$ cat src/rtl/hello_nios2_qsys_oci_dct_monitor.sv
// Debug monitor for Nios II OCI direct-control-transfer trace words: buffers
// accepted words in a FIFO for a reader, keeps error flags and a code total, and tracks end of test.
module hello_nios2_qsys_oci_dct_monitor #(
    parameter int BUF_W  = 30,
    parameter int CNT_W  = 4,
    parameter int DEPTH  = 16,
    parameter int STAT_W = 16
) (
    input  logic                      clk,
    input  logic                      reset_n,
    input  logic                      dct_valid,
    input  logic [BUF_W-1:0]          dct_buffer,
    input  logic [CNT_W-1:0]          dct_count,
    input  logic                      test_ending,
    input  logic                      test_has_ended,
    input  logic                      rd_ready,
    output logic                      rd_valid,
    output logic [CNT_W+BUF_W-1:0]    rd_data,
    output logic [$clog2(DEPTH):0]    level,
    output logic [STAT_W-1:0]         code_total,
    output logic                      overflow,
    output logic                      count_err,
    output logic                      drained,
    output logic                      done
);

    localparam int AW    = $clog2(DEPTH);
    localparam int LW    = AW + 1;
    localparam int EW    = CNT_W + BUF_W;
    localparam int SUM_W = ((STAT_W > CNT_W) ? STAT_W : CNT_W) + 1;

    localparam logic [CNT_W-1:0]  MAXC_C  = CNT_W'(BUF_W / 2);
    localparam logic [LW-1:0]     FULL_C  = LW'(DEPTH);
    localparam logic [STAT_W-1:0] TOT_MAX = {STAT_W{1'b1}};

    localparam logic [1:0] ST_RUN   = 2'd0;
    localparam logic [1:0] ST_DRAIN = 2'd1;
    localparam logic [1:0] ST_DONE  = 2'd2;

    logic [1:0]        state_q, state_d;
    logic [AW-1:0]     wr_ptr_q, wr_ptr_d;
    logic [AW-1:0]     rd_ptr_q, rd_ptr_d;
    logic [LW-1:0]     level_q, level_d;
    logic [STAT_W-1:0] total_q, total_d;
    logic [EW-1:0]     head_q, head_d;
    logic              rd_valid_q;
    logic              overflow_q, overflow_d;
    logic              count_err_q, count_err_d;
    logic              drained_q;
    logic              done_q;
    logic [EW-1:0]     mem_q [DEPTH];

    logic              push_try_s;
    logic              cnt_bad_s;
    logic              full_s;
    logic              pop_s;
    logic              push_s;
    logic [EW-1:0]     entry_s;
    logic [SUM_W-1:0]  sum_s;

    // Next-state logic: push/pop arbitration, pointers, flags, total and end-of-test sequencing.
    always_comb begin
        push_try_s  = dct_valid && (state_q == ST_RUN);
        cnt_bad_s   = (dct_count > MAXC_C);
        full_s      = (level_q == FULL_C);
        pop_s       = rd_valid_q && rd_ready;
        push_s      = push_try_s && !cnt_bad_s && (!full_s || pop_s);
        entry_s     = {dct_count, dct_buffer};
        sum_s       = SUM_W'(total_q) + SUM_W'(dct_count);

        wr_ptr_d    = push_s ? (wr_ptr_q + AW'(1)) : wr_ptr_q;
        rd_ptr_d    = pop_s  ? (rd_ptr_q + AW'(1)) : rd_ptr_q;

        if (push_s && !pop_s) begin
            level_d = level_q + LW'(1);
        end else if (pop_s && !push_s) begin
            level_d = level_q - LW'(1);
        end else begin
            level_d = level_q;
        end

        if (!push_s) begin
            total_d = total_q;
        end else if (sum_s > SUM_W'(TOT_MAX)) begin
            total_d = TOT_MAX;
        end else begin
            total_d = sum_s[STAT_W-1:0];
        end

        // count_err takes precedence, so an oversized word in a full FIFO is never reported as overflow
        count_err_d = count_err_q || (push_try_s && cnt_bad_s);
        overflow_d  = overflow_q || (push_try_s && !cnt_bad_s && full_s && !pop_s);

        if (level_d == LW'(0)) begin
            head_d = '0;
        end else if (push_s && (rd_ptr_d == wr_ptr_q)) begin
            head_d = entry_s;
        end else begin
            head_d = mem_q[rd_ptr_d];
        end

        case (state_q)
            ST_RUN: begin
                if (test_has_ended) begin
                    state_d = ST_DONE;
                end else if (test_ending) begin
                    state_d = ST_DRAIN;
                end else begin
                    state_d = ST_RUN;
                end
            end
            ST_DRAIN: begin
                if (test_has_ended) begin
                    state_d = ST_DONE;
                end else begin
                    state_d = ST_DRAIN;
                end
            end
            ST_DONE: state_d = ST_DONE;
            default: state_d = ST_RUN;
        endcase
    end

    // Control and status registers with synchronous active-low reset.
    always_ff @(posedge clk) begin
        if (!reset_n) begin
            state_q     <= ST_RUN;
            wr_ptr_q    <= '0;
            rd_ptr_q    <= '0;
            level_q     <= '0;
            total_q     <= '0;
            head_q      <= '0;
            rd_valid_q  <= 1'b0;
            overflow_q  <= 1'b0;
            count_err_q <= 1'b0;
            drained_q   <= 1'b0;
            done_q      <= 1'b0;
        end else begin
            state_q     <= state_d;
            wr_ptr_q    <= wr_ptr_d;
            rd_ptr_q    <= rd_ptr_d;
            level_q     <= level_d;
            total_q     <= total_d;
            head_q      <= head_d;
            rd_valid_q  <= (level_d != LW'(0));
            overflow_q  <= overflow_d;
            count_err_q <= count_err_d;
            drained_q   <= (state_q != ST_RUN) && (level_q == LW'(0));
            done_q      <= (state_d == ST_DONE);
        end
    end

    // Entry storage; contents are meaningless while level is 0, so no reset is needed.
    always_ff @(posedge clk) begin
        if (push_s) begin
            mem_q[wr_ptr_q] <= entry_s;
        end else begin
            mem_q[wr_ptr_q] <= mem_q[wr_ptr_q];
        end
    end

    assign rd_valid   = rd_valid_q;
    assign rd_data    = head_q;
    assign level      = level_q;
    assign code_total = total_q;
    assign overflow   = overflow_q;
    assign count_err  = count_err_q;
    assign drained    = drained_q;
    assign done       = done_q;

endmodule

$ cat config.mk
export PLATFORM = asap7
export DESIGN_NAME = hello_nios2_qsys_oci_dct_monitor
export DESIGN_NICKNAME = d
export VERILOG_FILES = /design/src/rtl/hello_nios2_qsys_oci_dct_monitor.sv
export SDC_FILE = /design/constraint.sdc
export NUM_CORES = 1
export LEC_CHECK = 0
export BUFFER_PORTS_ARGS = -buffer_cell BUFx2_ASAP7_75t_R
export CORE_UTILIZATION = 45
export CORNER = TC
export CTS_CLUSTER_SIZE = 14
export DETAILED_ROUTE_END_ITERATION = 16
export PLACE_DENSITY = 0.62
export SYNTH_ARGS = -nofsm -noshare
export SYNTH_HDL_FRONTEND = slang
export SYNTH_SLANG_ARGS = --single-unit
$ cat constraint.sdc
# times in ps, capacitances in fF
create_clock -name clk -period 457 [get_ports clk]
set_input_delay 22.85 -clock clk [delete_from_list [all_inputs] [get_ports clk]]
set_output_delay 22.85 -clock clk [all_outputs]
set_load 10 [all_outputs]
$ cat asap7_excerpts/config.mk
# Some lines of asap7/config.mk
# The design's config.mk overrides what is set with ?=.
export DONT_USE_CELLS          = *x1p*_ASAP7* *xp*_ASAP7*
export DONT_USE_CELLS          += SDF* ICG*
export IO_PLACER_H             ?= M4
export IO_PLACER_V             ?= M5
export PLACE_DENSITY ?= 0.60
export MIN_ROUTING_LAYER       ?= M2
export MIN_CLK_ROUTING_LAYER   ?= M4
export MAX_ROUTING_LAYER       ?= M7
$ cat asap7_excerpts/tech.lef
# Some lines of asap7/lef/asap7_tech_1x_201209.lef
LAYER M1
  TYPE ROUTING ;
  DIRECTION VERTICAL ;
  PITCH 0.036 ;
  WIDTH 0.018 ;
END M1
LAYER M2
  TYPE ROUTING ;
  DIRECTION HORIZONTAL ;
  WIDTH 0.018 ;
  PITCH 0.045 0.036 ;
END M2
LAYER M3
  TYPE ROUTING ;
  DIRECTION VERTICAL ;
  PITCH 0.036 ;
  WIDTH 0.018 ;
END M3
LAYER M4
  TYPE ROUTING ;
  DIRECTION HORIZONTAL ;
  PITCH 0.048 ;
  WIDTH 0.024 ;
END M4
LAYER M5
  TYPE ROUTING ;
  DIRECTION VERTICAL ;
  PITCH 0.048 ;
  WIDTH 0.024 ;
END M5
LAYER M6
  TYPE ROUTING ;
  DIRECTION HORIZONTAL ;
  PITCH 0.064 ;
  WIDTH 0.032 ;
END M6
LAYER M7
  TYPE ROUTING ;
  DIRECTION VERTICAL ;
  PITCH 0.064 ;
  WIDTH 0.032 ;
  TYPE ROUTING ;
  DIRECTION VERTICAL ;
END M7
# Some lines of asap7/lef/asap7sc7p5t_28_R_1x_220121a.lef
SITE asap7sc7p5t
  CLASS CORE ;
  SIZE 0.054 BY 0.270 ;
END asap7sc7p5t
$ cat asap7_excerpts/setRC.tcl
# Some lines of asap7/setRC.tcl
# kohm/um and fF/um, for estimates until the routed wires are extracted.
set_layer_rc -layer M2 -resistance 4.62311E-02 -capacitance 1.84542E-01
set_layer_rc -layer M3 -resistance 3.63251E-02 -capacitance 1.53955E-01
set_layer_rc -layer M4 -resistance 2.03083E-02 -capacitance 1.89434E-01
set_layer_rc -layer M5 -resistance 1.93005E-02 -capacitance 1.71593E-01
set_layer_rc -layer M6 -resistance 1.18619E-02 -capacitance 1.76146E-01
set_layer_rc -layer M7 -resistance 1.25311E-02 -capacitance 1.47030E-01
set_wire_rc -signal -resistance 3.23151E-02 -capacitance 1.73323E-01
set_wire_rc -clock -resistance 5.13971E-02 -capacitance 1.44549E-01
$ cat asap7_excerpts/cells.lib
/* Parts of the Liberty data used for synthesis and timing (excerpt, values as in the source).
   Cells: for some kinds of gate, the type with the most instances after synthesis of run 1. It also
   covers part of the worst setup path after layout of run 1. Some of that path's arcs have their
   delay table, with only the index points near the path's slews and loads. Of an arc's conditions,
   only those that set its delay on the path are kept. Further tables are examples, with their first
   few index points only. Units and nominal conditions, the same in each file, are given once. Other
   cells, attributes and tables are omitted. */
/* asap7/lib/NLDM/asap7sc7p5t_AO_RVT_TT_nldm_211120.lib.gz */
library (asap7sc7p5t_AO_RVT_TT_nldm_211120) {
  delay_model : table_lookup;
  capacitive_load_unit (1,ff);
  leakage_power_unit : "1pW";
  time_unit : "1ps";
  voltage_unit : "1V";
  nom_temperature : 25;
  nom_voltage : 0.7;
  operating_conditions (PVT_0P7V_25C) {
    process : 1;
    temperature : 25;
    voltage : 0.7;
  }
  lu_table_template (delay_template_7x7_x1) {
    variable_1 : input_net_transition;
    variable_2 : total_output_net_capacitance;
  }
  cell (AO21x1_ASAP7_75t_R) {
    area : 0.08748;
    leakage_power () {
      value : 121.333;
    }
    pin (Y) {
      direction : output;
      function : "(A1 * A2) + (B)";
      max_capacitance : 46.08;
    }
    pin (A1) {
      direction : input;
      capacitance : 0.556025;
    }
    pin (A2) {
      direction : input;
      capacitance : 0.57002;
    }
    pin (B) {
      direction : input;
      capacitance : 0.570737;
    }
  }
  cell (AO32x1_ASAP7_75t_R) {
    area : 0.11664;
    pin (Y) {
      direction : output;
      function : "(A1 * A2 * A3) + (B1 * B2)";
      max_capacitance : 46.08;
      timing () {
        related_pin : "A3";
        timing_sense : positive_unate;
        timing_type : combinational;
        when : "(A1 * A2 * B1 * !B2)";
        cell_fall (delay_template_7x7_x1) {
          index_1 ("20, 40, 80");
          index_2 ("0.72, 1.44");
          values ( \
            "33.9202, 37.3671", \
            "39.0819, 42.5311", \
            "47.4396, 51.0664" \
          );
        }
      }
    }
    pin (A1) {
      direction : input;
      capacitance : 0.502399;
    }
    pin (A2) {
      direction : input;
      capacitance : 0.416872;
    }
    pin (A3) {
      direction : input;
      capacitance : 0.465327;
    }
    pin (B1) {
      direction : input;
      capacitance : 0.443051;
    }
    pin (B2) {
      direction : input;
      capacitance : 0.401133;
    }
  }
}
/* asap7/lib/NLDM/asap7sc7p5t_INVBUF_RVT_TT_nldm_220122.lib.gz */
library (asap7sc7p5t_INVBUF_RVT_TT_nldm_211120) {
  lu_table_template (delay_template_7x7_x1) {
    variable_1 : input_net_transition;
    variable_2 : total_output_net_capacitance;
  }
  cell (BUFx6f_ASAP7_75t_R) {
    area : 0.1458;
    pin (Y) {
      direction : output;
      function : "A";
      max_capacitance : 184.32;
      timing () {
        related_pin : "A";
        timing_sense : positive_unate;
        timing_type : combinational;
        cell_fall (delay_template_7x7_x1) {
          index_1 ("20, 40");
          index_2 ("23.04, 46.08, 92.16");
          values ( \
            "33.9522, 46.7578, 72.028", \
            "40.2615, 53.0502, 78.4474" \
          );
        }
      }
    }
    pin (A) {
      direction : input;
      capacitance : 1.20287;
    }
  }
  cell (INVx3_ASAP7_75t_R) {
    area : 0.0729;
    pin (Y) {
      direction : output;
      function : "!A";
      max_capacitance : 92.16;
      timing () {
        related_pin : "A";
        timing_sense : negative_unate;
        timing_type : combinational;
        cell_rise (delay_template_7x7_x1) {
          index_1 ("20, 40");
          index_2 ("11.52, 23.04");
          values ( \
            "24.6852, 39.9343", \
            "32.3012, 47.6313" \
          );
        }
      }
    }
    pin (A) {
      direction : input;
      capacitance : 1.76686;
    }
  }
}
/* asap7/lib/NLDM/asap7sc7p5t_OA_RVT_TT_nldm_211120.lib.gz */
library (asap7sc7p5t_OA_RVT_TT_nldm_211120) {
  lu_table_template (delay_template_7x7_x1) {
    variable_1 : input_net_transition;
    variable_2 : total_output_net_capacitance;
  }
  cell (OA211x2_ASAP7_75t_R) {
    area : 0.11664;
    pin (Y) {
      direction : output;
      function : "(A1 * B * C) + (A2 * B * C)";
      max_capacitance : 92.16;
      timing () {
        related_pin : "B";
        timing_sense : positive_unate;
        timing_type : combinational;
        when : "(A1 * A2 * C)";
        cell_fall (delay_template_7x7_x1) {
          index_1 ("10, 20");
          index_2 ("1.44, 2.88, 5.76");
          values ( \
            "36.8354, 40.8781, 47.2683", \
            "40.1358, 44.159, 50.5925" \
          );
        }
      }
    }
    pin (A1) {
      direction : input;
      capacitance : 0.488092;
    }
    pin (A2) {
      direction : input;
      capacitance : 0.516908;
    }
    pin (B) {
      direction : input;
      capacitance : 0.393812;
    }
    pin (C) {
      direction : input;
      capacitance : 0.404454;
    }
  }
  cell (OA21x2_ASAP7_75t_R) {
    area : 0.10206;
    leakage_power () {
      value : 177.822;
    }
    pin (Y) {
      direction : output;
      function : "(A1 * B) + (A2 * B)";
      max_capacitance : 92.16;
    }
    pin (A1) {
      direction : input;
      capacitance : 0.554684;
    }
    pin (A2) {
      direction : input;
      capacitance : 0.584891;
    }
    pin (B) {
      direction : input;
      capacitance : 0.572654;
    }
  }
}
/* asap7/lib/NLDM/asap7sc7p5t_SEQ_RVT_TT_nldm_220123.lib */
library (asap7sc7p5t_SEQ_RVT_TT_nldm_220123) {
  lu_table_template (delay_template_7x7) {
    variable_1 : input_net_transition;
    variable_2 : total_output_net_capacitance;
  }
  power_lut_template (passive_power_template_7x1) {
    variable_1 : input_transition_time;
  }
  cell (DFFHQNx1_ASAP7_75t_R) {
    area : 0.2916;
    leakage_power () {
      value : 229.737;
    }
    pin (QN) {
      direction : output;
      function : "IQN";
      max_capacitance : 46.08;
    }
    pin (CLK) {
      direction : input;
      capacitance : 0.474736;
      internal_power () {
        when : "(!D * !QN)";
        fall_power (passive_power_template_7x1) {
          index_1 ("5, 10, 20");
          values ( \
            "0.573837, 0.570405, 0.564506" \
          );
        }
      }
    }
    pin (D) {
      direction : input;
      capacitance : 0.558822;
    }
    ff (IQN,IQNN) {
      clocked_on : "CLK";
      next_state : "!D";
    }
  }
  cell (DFFHQNx2_ASAP7_75t_R) {
    area : 0.30618;
    pin (QN) {
      direction : output;
      function : "IQN";
      max_capacitance : 92.16;
      timing () {
        related_pin : "CLK";
        timing_sense : non_unate;
        timing_type : rising_edge;
        cell_fall (delay_template_7x7) {
          index_1 ("5, 10, 20");
          index_2 ("2.88, 5.76");
          values ( \
            "62.9899, 72.3888", \
            "64.7409, 74.138", \
            "68.0518, 77.445" \
          );
        }
      }
    }
    pin (CLK) {
      direction : input;
      capacitance : 0.474859;
    }
    pin (D) {
      direction : input;
      capacitance : 0.559029;
    }
    ff (IQN,IQNN) {
      clocked_on : "CLK";
      next_state : "!D";
    }
  }
}
/* asap7/lib/NLDM/asap7sc7p5t_SIMPLE_RVT_TT_nldm_211120.lib.gz */
library (asap7sc7p5t_SIMPLE_RVT_TT_nldm_211120) {
  lu_table_template (delay_template_7x7_x1) {
    variable_1 : input_net_transition;
    variable_2 : total_output_net_capacitance;
  }
  power_lut_template (power_template_7x7_x1) {
    variable_1 : input_transition_time;
    variable_2 : total_output_net_capacitance;
  }
  cell (AND5x2_ASAP7_75t_R) {
    area : 0.2916;
    pin (Y) {
      direction : output;
      function : "(A * B * C * D * E)";
      max_capacitance : 368.64;
      timing () {
        related_pin : "B";
        timing_sense : positive_unate;
        timing_type : combinational;
        cell_rise (delay_template_7x7_x1) {
          index_1 ("40, 80");
          index_2 ("5.76, 11.52, 23.04");
          values ( \
            "53.0613, 66.2422, 90.0157", \
            "60.2541, 73.6135, 97.5918" \
          );
        }
      }
    }
    pin (A) {
      direction : input;
      capacitance : 0.997415;
    }
    pin (B) {
      direction : input;
      capacitance : 0.948971;
    }
    pin (C) {
      direction : input;
      capacitance : 0.977818;
    }
    pin (D) {
      direction : input;
      capacitance : 0.947618;
    }
    pin (E) {
      direction : input;
      capacitance : 0.934934;
    }
  }
  cell (NAND2x1_ASAP7_75t_R) {
    area : 0.08748;
    leakage_power () {
      value : 91.2355;
    }
    pin (Y) {
      direction : output;
      function : "(!A) + (!B)";
      max_capacitance : 46.08;
      internal_power () {
        related_pin : "B";
        rise_power (power_template_7x7_x1) {
          index_1 ("5, 10");
          index_2 ("0.72, 1.44, 2.88");
          values ( \
            "0.193895, 0.201608, 0.207855", \
            "0.186267, 0.19231, 0.1993" \
          );
        }
      }
    }
    pin (A) {
      direction : input;
      capacitance : 0.990183;
    }
    pin (B) {
      direction : input;
      capacitance : 0.990331;
    }
  }
  cell (OR4x1_ASAP7_75t_R) {
    area : 0.10206;
    pin (Y) {
      direction : output;
      function : "(A) + (B) + (C) + (D)";
      max_capacitance : 46.08;
      timing () {
        related_pin : "B";
        timing_sense : positive_unate;
        timing_type : combinational;
        cell_fall (delay_template_7x7_x1) {
          index_1 ("10, 20, 40");
          index_2 ("0.72, 1.44, 2.88");
          values ( \
            "35.3552, 39.434, 46.0291", \
            "37.5363, 41.6042, 48.1986", \
            "42.1769, 46.2311, 52.866" \
          );
        }
      }
    }
    pin (A) {
      direction : input;
      capacitance : 0.596175;
    }
    pin (B) {
      direction : input;
      capacitance : 0.551855;
    }
    pin (C) {
      direction : input;
      capacitance : 0.547777;
    }
    pin (D) {
      direction : input;
      capacitance : 0.567232;
    }
  }
}
---- Use of the excerpt's cells after synthesis of run 1 ----
instances and area
  cell type                      count  area (µm²)
  NAND2x1                        615    53.800
  DFFHQNx1                       612    178.459
  AO21x1                         336    29.393
  OA21x2                         323    32.965
  OA211x2                        298    34.759
  OR4x1                          38     3.878
  AO32x1                         18     2.100
  AND5x2                         2      0.583
  BUFx6f                         2      0.292
  INVx3                          1      0.073
  types not in the excerpt (35)  1,514  132.226
  total                          3,759  468.528

---- Slew, load and delay along the final worst setup path of run 1 ----
Loads are pin plus wire capacitance. Wire resistance can move a delay away from a plain table lookup.
start of the path
  kind .................................... register to register
  clock arrival at the launching flip-flop .. 103.6 ps
arcs
  cell type  pins       edges         wire delay to the input (ps)  input transition (ps)  fanout  load (fF)  arc delay (ps)
  DFFHQNx2   CLK to QN  rise to fall  0.0                           13.7                   5       5.18       73.3
  INVx3      A to Y     fall to rise  0.3                           39.9                   18      17.46      38.6
  AND5x2     B to Y     rise to rise  0.5                           61.0                   4       4.24       53.2
  NOR2x1     A to Y     rise to fall  0.3                           29.4                   3       3.96       27.8
  BUFx6f     A to Y     fall to fall  0.5                           35.7                   37      37.71      42.6
  AND2x2     A to Y     fall to fall  4.7                           55.9                   2       1.36       35.8
  BUFx3      A to Y     fall to fall  0.1                           11.1                   16      15.83      34.0
  AO32x1     A3 to Y    fall to fall  2.3                           44.6                   1       0.98       41.2
  OR4x1      B to Y     fall to fall  0.1                           13.8                   1       0.51       35.0
  OA211x2    B to Y     fall to fall  0.0                           12.4                   1       0.61       35.3
at the end point
  arrival time ............................ 529.3 ps
  required time ........................... 557.7 ps
  slack ................................... 28.5 ps

==> results of run 1 <==
critical path: cells and delay by family (launching register included):
kind	cells	cell delay, ps
DFF	1	73
buffers and inverters	3	115
AOI/OAI and AO/OA	2	77
and+or+nand+nor	4	152
worst max-delay path by stage:
stage | startpoint | endpoint | slack (ps)
final | rd_ptr_q[0] | rd_data[32] | 28
after global routing | rd_ptr_q[0] | rd_data[32] | 21
after CTS | rd_ptr_q[0] | rd_data[32] | 33
after detailed placement | rd_ptr_q[0] | rd_data[32] | 35
after global placement | rd_ptr_q[0] | rd_data[32] | 38
after floorplan | code_total[0] | code_total[14] | 60
through the flow:
stage | setup WS (ps) | instance area (µm²)
detailed placement | 35.0 | 471
CTS | 32.7 | 497
global route | 21.0 | 497
global placement | 38.2 | 471
finish | 28.5 | 497
floorplan | 59.8 | 469
synthesized netlist by cell type, types with 4 or more instances:
library cell,n
BUFx2,306
MAJx2,5
AND3x1,12
OA22x2,17
OA211x2,298
AO32x1,18
AND4x1,26
BUFx3,37
OAI21x1,17
OA21x2,323
AO22x1,59
OR4x1,38
OR3x1,136
INVx1,301
XNOR2x2,17
DFFHQNx1,612
OAI22x1,87
OR2x2,46
BUFx4f,12
NAND2x1,615
XNOR2x1,4
AND2x2,45
AO221x1,78
AO21x1,336
NOR2x1,282
state kept, by name (all words and copies together), names as in the netlist:
signal / flops
wr_ptr_q: 4
drained: 1
overflow: 1
rd_ptr_q: 4
state_q: 2
mem_q: 544
rd_data: 34
rd_valid: 1
code_total: 16
level: 5
logic make-up (layout without fill, tap and decap cells):
logic type | after synthesis | in the layout | synth area share
AOI/OAI and AO/OA | 1241 | 1241 | 0.292
xor gates and xnor gates | 24 | 24 | 0.00834
buffers and inverters | 661 | 720 | 0.0867
adders and majority gates | 6 | 6 | 0.00184
and+or+nand+nor | 1214 | 1214 | 0.230
DFF | 612 | 612 | 0.381
other | 1 | 1 | 0.0000934
routing by layer:
layer  up-vias  wire length [µm]
M2       19393              4810
M3        1987              6010
M5           0               208
M7           -                 0
M6           0                 0
M4         204              1120
M1       12925                 -
final cells by class:
cell class / instances / share of cell area
tap: 298 / 0.0175
tie: 1 / 0.0000880
sequential: 612 / 0.359
timing repair buffer: 355 / 0.0625
multi-input combinational: 2485 / 0.502
clock inverter: 3 / 0.000733
clock buffer: 58 / 0.0315
inverter: 304 / 0.0270
report_power, final:
group          switching, mW  total, mW  internal (mW)
Sequential             0.230       2.25           2.02
Clock                  0.597       1.31          0.718
Combinational          0.930       1.90          0.974
timing repair:
action	CTS	global route
hold buffers	134	0
endpoints found under the setup margin	0	0
endpoints found under the hold margin	580	0
==> metrics.yaml, run 1 <==
cp-start-kind: "flop"
dp.cells: 3921
start_util: 0.452
min_period_over_period: 0.938
yosys.area.top_type: "DFFHQNx1"
nFillCells: 5238
grt_first_pass_wirelength_um: 17700
post-route-drc-count: 0
crit_arrival_ps: 529
finish.net_count: 3849
grt-ovfl-total: 0
clock_insertion_delay_at_the_later_pin_of_the_skew_report_ps: 104
irDropWorstVdd_mv: 4.07
fin_cells: 4116
ys.warnings.count: 1
drv_slew: 14
dominantRegCellSynth: "DFFHQNx1"
regToRegSetupSlack_ps: 28
fp.dieH_um: 34.3
drive_gt1_frac: 0.311
max_fo_critical_path: 37
grt_use_total: 0.120
cts.repair.resized: 0
grt_max_degree: 102
finalSetupViolCount: 0
setup_tns_ps: 0
drv_cap: 0
cts_max_level: 2
drt_first_iter_violations: 861
cts_tree: "done"
hold_class: "in2reg"
worst_r2r_endpoint: "rd_data[32]"
crit_required_ps: 558
cp_slowest_stage_delay_ps: 73
floorplan.core_area_mm2: 0.00104
areal_power_density_over_the_cells_mw_per_mm2: 11000
m4_use_gr: 0.0251
cts_root_buffer: "BUFx8"
worst_pin_slew_ps: 325
route.antenna.remaining_nets: 0
cts.repair_timing.setup_buffer_count: 0
critical_path_cell_sequence: "INVx3, AND5x2, NOR2x1, BUFx6f, AND2x2, BUFx3, AO32x1, OR4x1, OA211x2"
endpoint_kind: "flop"
layer_carrying_the_most_global_route_usage: "M2"
port-buffer-count: 98
avgViaCountPerCell: 8.38
min_delay_path_depth: 5
max_freq_mhz: 2330
maxSlewHeadroom: -0.0151
grtUsagem3: 0.250
multiInputGateArea_um2: 249
violations: "slew limit"
grt_setup_unrepaired: "no"
area_share_of_the_largest_cell_type_after_synthesis: 0.381
worstSetupPathType: "reg2reg"
post_route_total_power_mw: 5.47
clock_sinks: 612
cts-root-to-sink-buffers: 3
register_area_um2: 179
cts-buffers-inserted: 49
layout_commonest_cell: "NAND2x1"
gp_routability_congestion: 0.568
die_w_um: 34.3
die-area_mm2: 0.00117
postSynthNetCount: 3800
layout_common_cells: "NAND2x1, DFFHQNx1, AO21x1, OA21x2, INVx1"
post_synthesis_sequential_area_ratio: 0.381
clock_pin_slew_worst_setup_and_hold_paths_ps: 14
detail_route.first_pass.iterations: 4
fin_skew_ps: 11.2
num_vias: 34509
reg2reg_from: "rd_ptr_q[0]"
syn_avg_cell_area_um2: 0.125
yosys-top-cells-area: "DFFHQNx1, NAND2x1, OA211x2"
groute.layer.m2.usage: 0.289
layout.core_utilization: 0.480
wirelength_um: 12100
result_of_the_run: "complete, but fails checks"
min_delay_worst_endpoint: "overflow"
min_period_ps: 429
rows: 119
post-dp-hpwl_um: 7050
worst_hold_slack_ps: 9.37
syn_area_um2: 469
antennaDiodeCount: 0
count_of_mapped_cells_out_of_synthesis: 3759
static-leakage-power_nw: 484
wire_per_inst_um: 2.95
grt_pass1_vias: 29540
io_pins: 100
layout-area-overhead-vs-synth_pct: 6.11
ys_ff_latch: 612
hold_viol: 0
worstRegToRegCells: 9
critical-path-slowest-cell: "DFFHQNx2"
holdCritStartpoint: "rd_ready"
synthArstFlopShare: 0
netlist-cell-type-count: 45
Note: power is estimated with default switching activity, not from simulation.
==> run 2: changes to the inputs <==
clock period = 460 ps   (was 457 ps; I/O delays follow)
==> run 2 against run 1 <==
Net effect:
- wire length grew 0.12%
- the flow now finishes without violations
- critical endpoint is now rd_data[16]
- die area is the same
- maximum frequency shrank 2.6%
- worst hold slack lost 1.5 ps
- critical path depth shrank 1
- power shrank 0.42%
- largest cell class unchanged
- utilization grew 0.14 points
- design area grew 0.30%
- clock power is essentially flat
- highest routed layer unchanged
- clock skew grew 0.78 ps
==> metrics.yaml, run 2 (synthesis gave the netlist of run 1 again) <==
num_vias: 34609  # +0.29%
result_of_the_run: "finished clean"
post-route-drc-count: 0  # unchanged
drive_gt1_frac: 0.312  # +0.000361
max_fo_critical_path: 115  # +210%
clock_sinks: 612  # unchanged
layout_commonest_cell: "NAND2x1"
drv_slew: 0  # -14
finish.net_count: 3850  # +0.026%
gp_routability_congestion: 0.568  # about the same
crit_arrival_ps: 525  # -4 ps
grt_first_pass_wirelength_um: 17800  # +0.62%
maxSlewHeadroom: 0.0133  # +0.0284
grt_setup_unrepaired: "no"
pre_cts_ws_ps: 45.8  # +10.8 ps
die-area_mm2: 0.00117  # unchanged
finalSetupViolCount: 0  # unchanged
rows: 119  # unchanged
layout_common_cells: "NAND2x1, DFFHQNx1, AO21x1, OA21x2, INVx1"
static-leakage-power_nw: 489  # +0.91%
start_util: 0.452  # unchanged
power.net_switching_mw: 1.73  # -1.4%
die_w_um: 34.3  # unchanged
floorplan.core_area_mm2: 0.00104  # unchanged
share_comb_of_total_power: 0.345  # -0.003
max_freq_mhz: 2270  # -2.6%
clock_pin_slew_worst_setup_and_hold_paths_ps: 14  # about the same
endpoint_kind: "flop"
startpoint: "rd_ptr_q[1]"
grt_use_total: 0.120  # +0.000417
route.antenna.remaining_nets: 0  # unchanged
critPathMostFrequentCell: "OA211x2"
clock_insertion_delay_at_the_later_pin_of_the_skew_report_ps: 105  # about the same
io_pins: 100  # unchanged
detail_route.first_pass.iterations: 4  # unchanged
antennaDiodeCount: 0  # unchanged
hold_class: "in2reg"
largest_register_ff_count: 544  # unchanged
layout.core_utilization: 0.481  # +0.00142
reg2reg_from: "rd_ptr_q[1]"
register_name_with_the_most_flops: "mem_q"
irDropWorstVdd_mv: 3.93  # -3.4%
fp.dieH_um: 34.3  # unchanged
min_period_ps: 440  # +11.6 ps
critical-path-slowest-cell: "DFFHQNx3"
layout-area-overhead-vs-synth_pct: 6.42
wire_per_inst_um: 2.95  # about the same
setup_tns_ps: 0  # unchanged
critical_path_cell_sequence: "BUFx6f, BUFx10, NAND2x1, OA211x2, OR3x1, AO21x1, AND4x1, OA211x2"
switching_share_of_power: 0.318  # -0.00316
min_delay_path_depth: 5  # unchanged
port-buffer-count: 98  # unchanged
share_of_total_power_in_the_clock_network: 0.244  # +0.004
post_route_total_power_mw: 5.45  # -0.42%
post-dp-hpwl_um: 7160  # +1.5%
cp-start-kind: "flop"
areal_power_density_over_the_cells_mw_per_mm2: 10900  # -0.72%
drt_first_iter_violations: 870  # +1.0%
avgViaCountPerCell: 8.40  # +0.24%
hold_viol: 0  # unchanged
cts_max_level: 2  # unchanged
wirelength_um: 12200  # +0.12%
cts-root-to-sink-buffers: 3  # unchanged
cts-buffers-inserted: 49  # unchanged
cts_tree: "done"
crit_required_ps: 545  # -12 ps
drv_cap: 0  # unchanged
worstSetupPathType: "reg2reg"
power.sequential.fraction: 0.411  # about the same
layout.cell_area.non_filler_um2: 499  # +0.30%
cts_root_buffer: "BUFx8"
worst_pin_slew_ps: 316  # -9.10 ps
fin_skew_ps: 12.0  # +0.781 ps
placedInstanceArea_um2: 472  # +0.19%
grt-ovfl-total: 0  # unchanged
p_int_mw: 3.72  # about the same
layout_setup_ws_ps: 19.9  # -8.58 ps
min_period_over_period: 0.957  # +0.0190
cp_slowest_stage_delay_ps: 93  # +20 ps
grt_max_degree: 126  # +24%
grt_pass1_vias: 29648  # +0.37%
holdCritStartpoint: "dct_count[2]"
worstRegToRegCells: 8  # -1
[run 2: repair_timing]
action                                 4_1_cts  5_1_grt
hold buffers                               129        0
resized for setup                            0        0
setup buffers                                0        0
endpoints found under the hold margin      569        0
[run 2: power groups by stage]
stage / Clock [mW] / Sequential, mW / Combinational, mW
5_1_grt: 1.39 / 2.25 / 1.96
3_3_place_gp: 0 / 2.29 / 1.85
4_1_cts: 1.34 / 2.24 / 1.87
3_5_place_dp: 0 / 2.28 / 1.85
6_report: 1.33 / 2.24 / 1.88
2_1_floorplan: 0 / 2.24 / 1.62
[run 2: per-layer routing]
| layer | share of wire | vias to the layer above | wire length, µm | track usage |
|---|---|---|---|---|
| M1 | - | 12927 | - | - |
| M2 | 0.40 | 19590 | 4910 | 0.298 |
| M3 | 0.49 | 1893 | 6000 | 0.248 |
| M4 | 0.083 | 199 | 1010 | 0.0176 |
| M5 | 0.020 | 0 | 242 | 0.0192 |
| M6 | 0 | 0 | 0 | 0 |
| M7 | 0 | - | 0 | 0 |
[run 2: path summary, 6_finish.rpt]
check	endpoint	slack, ps
worst max-delay path	rd_data[16]	20
worst min-delay path	mem_q[15][32]	8
worst max register to register	rd_data[16]	20
worst min register to register	code_total[15]	58
[run 2: stage by stage]
stage          hold WS [ps]  instances
2_1_floorplan          27.4       3759
5_1_grt                2.89       4118
4_1_cts               0.979       4117
3_3_place_gp           45.6       3926
3_5_place_dp           46.1       3926
6_report               7.84       4118
[run 2: worst max-delay path, delay by kind of cell, from the launching register on]
kind / cells / cell delay [ps]
simple gates: 3 / 94
buf+inv: 2 / 77
flops: 1 / 93
compound gates: 3 / 80
[run 2: layout make-up]
class	count	area (µm²)
Clock buffer	60	16.3
Clock inverter	2	0.219
Fill cell	5333	537
Inverter	304	13.4
Multi-Input combinational cell	2485	249
Sequential cell	612	179
Tap cell	298	8.69
Tie cell	1	0.0437
Timing Repair Buffer	356	32.0
==> run 3: changes to the inputs <==
CELL_PAD_IN_SITES_DETAIL_PLACEMENT = 0   (was default)
CELL_PAD_IN_SITES_GLOBAL_PLACEMENT = 1   (was default)
PLACE_DENSITY = 0.74   (was 0.62)
==> run 3 against run 2 <==
Net effect:
- sequential power barely moved
- worst hold slack improved by 1.0 ps
- worst setup slack better by 9.1 ps
- largest cell class unchanged
==> metrics.yaml, run 3 (synthesis gave the netlist of run 1 again) <==
min_delay_worst_endpoint: "rd_data[24]"
maxSlewHeadroom: 0.0102  # -0.00307
cts_root_buffer: "BUFx8"
cts_tree: "done"
min_period_over_period: 0.937  # -0.0198
drive_gt1_frac: 0.310  # -0.00163
max_fo_critical_path: 32  # -72%
register_name_with_the_most_flops: "mem_q"
holdCritStartpoint: "dct_buffer[24]"
grt_pass1_vias: 29527  # -0.41%
nFillCells: 5400  # +1.3%
worst_pin_slew_ps: 317  # +0.983 ps
drt_first_iter_violations: 891  # +2.4%
largest_register_ff_count: 544  # unchanged
worst_r2r_endpoint: "mem_q[10][20]"
die-area_mm2: 0.00117  # unchanged
hold_viol: 0  # unchanged
clock_insertion_delay_at_the_later_pin_of_the_skew_report_ps: 105  # about the same
route.antenna.remaining_nets: 0  # unchanged
layout_setup_ws_ps: 29.0  # +9.10 ps
min_delay_path_depth: 5  # unchanged
layout_commonest_cell: "NAND2x1"
switching_share_of_power: 0.319  # +0.000901
grt-ovfl-total: 0  # unchanged
reg2reg_from: "rd_valid"
cts_hold_buffers: 130  # +0.78%
grt_setup_unrepaired: "no"
crit_arrival_ps: 525  # about the same
hold_class: "in2reg"
max_freq_mhz: 2320  # +2.1%
avgViaCountPerCell: 8.34  # -0.81%
num_vias: 34255  # -1.0%
crit_required_ps: 554  # +9 ps
floorplan.core_area_mm2: 0.00104  # unchanged
worstRegToRegCells: 10  # +2
m4_use_gr: 0.0214  # +0.00385
layout_common_cells: "NAND2x1, DFFHQNx1, AO21x1, OA21x2, INVx1"
layout-area-overhead-vs-synth_pct: 6.15
p_int_mw: 3.69  # -0.65%
antennaDiodeCount: 0  # unchanged
grt_max_degree: 105  # -17%
min_period_ps: 431  # -9.10 ps
share_of_total_power_in_the_clock_network: 0.240  # -0.004
rows: 119  # unchanged
pre_cts_ws_ps: 52.7  # +6.98 ps
port-buffer-count: 98  # unchanged
power.net_switching_mw: 1.73  # -0.24%
finalSetupViolCount: 0  # unchanged
clock_sinks: 612  # unchanged
result_of_the_run: "finished clean"
clock_pin_slew_worst_setup_and_hold_paths_ps: 14  # about the same
grt_first_pass_wirelength_um: 17500  # -1.5%
cts.repair.resized: 0  # unchanged
share_comb_of_total_power: 0.348  # +0.003
gp_routability_congestion: 0.566  # -0.51%
io_pins: 100  # unchanged
post-dp-hpwl_um: 6980  # -2.5%
cts.repair_timing.setup_buffer_count: 0  # unchanged
grt_use_total: 0.118  # -0.00250
regToRegSetupSlack_ps: 29  # +9 ps
finish.net_count: 3842  # -0.21%
die_w_um: 34.3  # unchanged
drv_slew: 0  # unchanged
post-route-drc-count: 0  # unchanged
worstSetupPathType: "reg2reg"
start_util: 0.452  # unchanged
layer_carrying_the_most_global_route_usage: "M2"
drv_cap: 0  # unchanged
grtUsagem3: 0.240  # -0.00849
groute.layer.m2.usage: 0.294  # -0.00391
cts-buffers-inserted: 49  # unchanged
fp.dieH_um: 34.3  # unchanged
detail_route.first_pass.iterations: 4  # unchanged
cts_max_level: 2  # unchanged
static-leakage-power_nw: 486  # -0.56%
areal_power_density_over_the_cells_mw_per_mm2: 10900  # -0.27%
wire_per_inst_um: 2.91  # -1.6%
cp-start-kind: "flop"
fin_skew_ps: 10.6  # -1.32 ps
endpoint_kind: "flop"
cts-root-to-sink-buffers: 3  # unchanged
power.sequential.fraction: 0.412  # about the same
setup_tns_ps: 0  # unchanged
irDropWorstVdd_mv: 3.66  # -7.0%
wirelength_um: 11900  # -1.8%
==> run 3: worst max path at each step <==
stage,startpoint,end,slack (ps)
global route,rd_valid,mem_q[10][20],16
finish,rd_valid,mem_q[10][20],29
floorplan,code_total[0],code_total[14],63
CTS,rd_valid,mem_q[10][20],41
global placement,rd_ptr_q[1],rd_data[32],58
detailed placement,rd_ptr_q[1],rd_data[32],53
==> run 3: cell type report <==
cell class	count	area [µm²]	share of cell area
inverters	304	13.4	0.0270
well taps	298	8.69	0.0175
multi-input cells	2485	249	0.501
tie cells	1	0.0437	0.0000879
clock buffers	58	15.6	0.0315
flip-flops and latches	612	179	0.359
clock inverters	3	0.365	0.000733
repair buffers	348	31.3	0.0629
==> run 3: power by group through the flow <==
| stage | clock network [mW] | registers [mW] | logic (mW) |
|---|---|---|---|
| floorplan | 0 | 2.24 | 1.62 |
| global placement | 0 | 2.28 | 1.84 |
| detailed placement | 0 | 2.28 | 1.85 |
| CTS | 1.31 | 2.24 | 1.87 |
| global route | 1.36 | 2.25 | 1.96 |
| finish | 1.30 | 2.24 | 1.88 |
==> run 3: critical path, stage by stage (launching register included) <==
cell	delay [ps]
DFFHQNx1	70
INVx4	27
AND2x2	29
BUFx6f	32
OA21x2	33
BUFx3	32
AND5x1	53
BUFx6f	29
NOR2x1	25
AO21x1	26
BUFx2	19
==> run 3: layer usage <==
metal  wire [µm]  vias to the layer above
M1             -                    12912
M2          4860                    19302
M3          5780                     1861
M4          1110                      180
M5           194                        0
M6             0                        0
M7             0                        -
==> run 3: per-stage QoR <==
| stage | util | instances | hold slack (ps) | instance area (µm²) | power [mW] |
|---|---|---|---|---|---|
| finish | 0.480 | 4109 | 8.85 | 497 | 5.42 |
| global route | 0.480 | 4109 | 2.63 | 497 | 5.57 |
| global placement | 0.455 | 3916 | 45.9 | 471 | 4.12 |
| floorplan | - | 3759 | 27.4 | 469 | 3.86 |
| CTS | 0.479 | 4107 | 0.140 | 497 | 5.42 |
| detailed placement | 0.455 | 3916 | 46.3 | 471 | 4.12 |
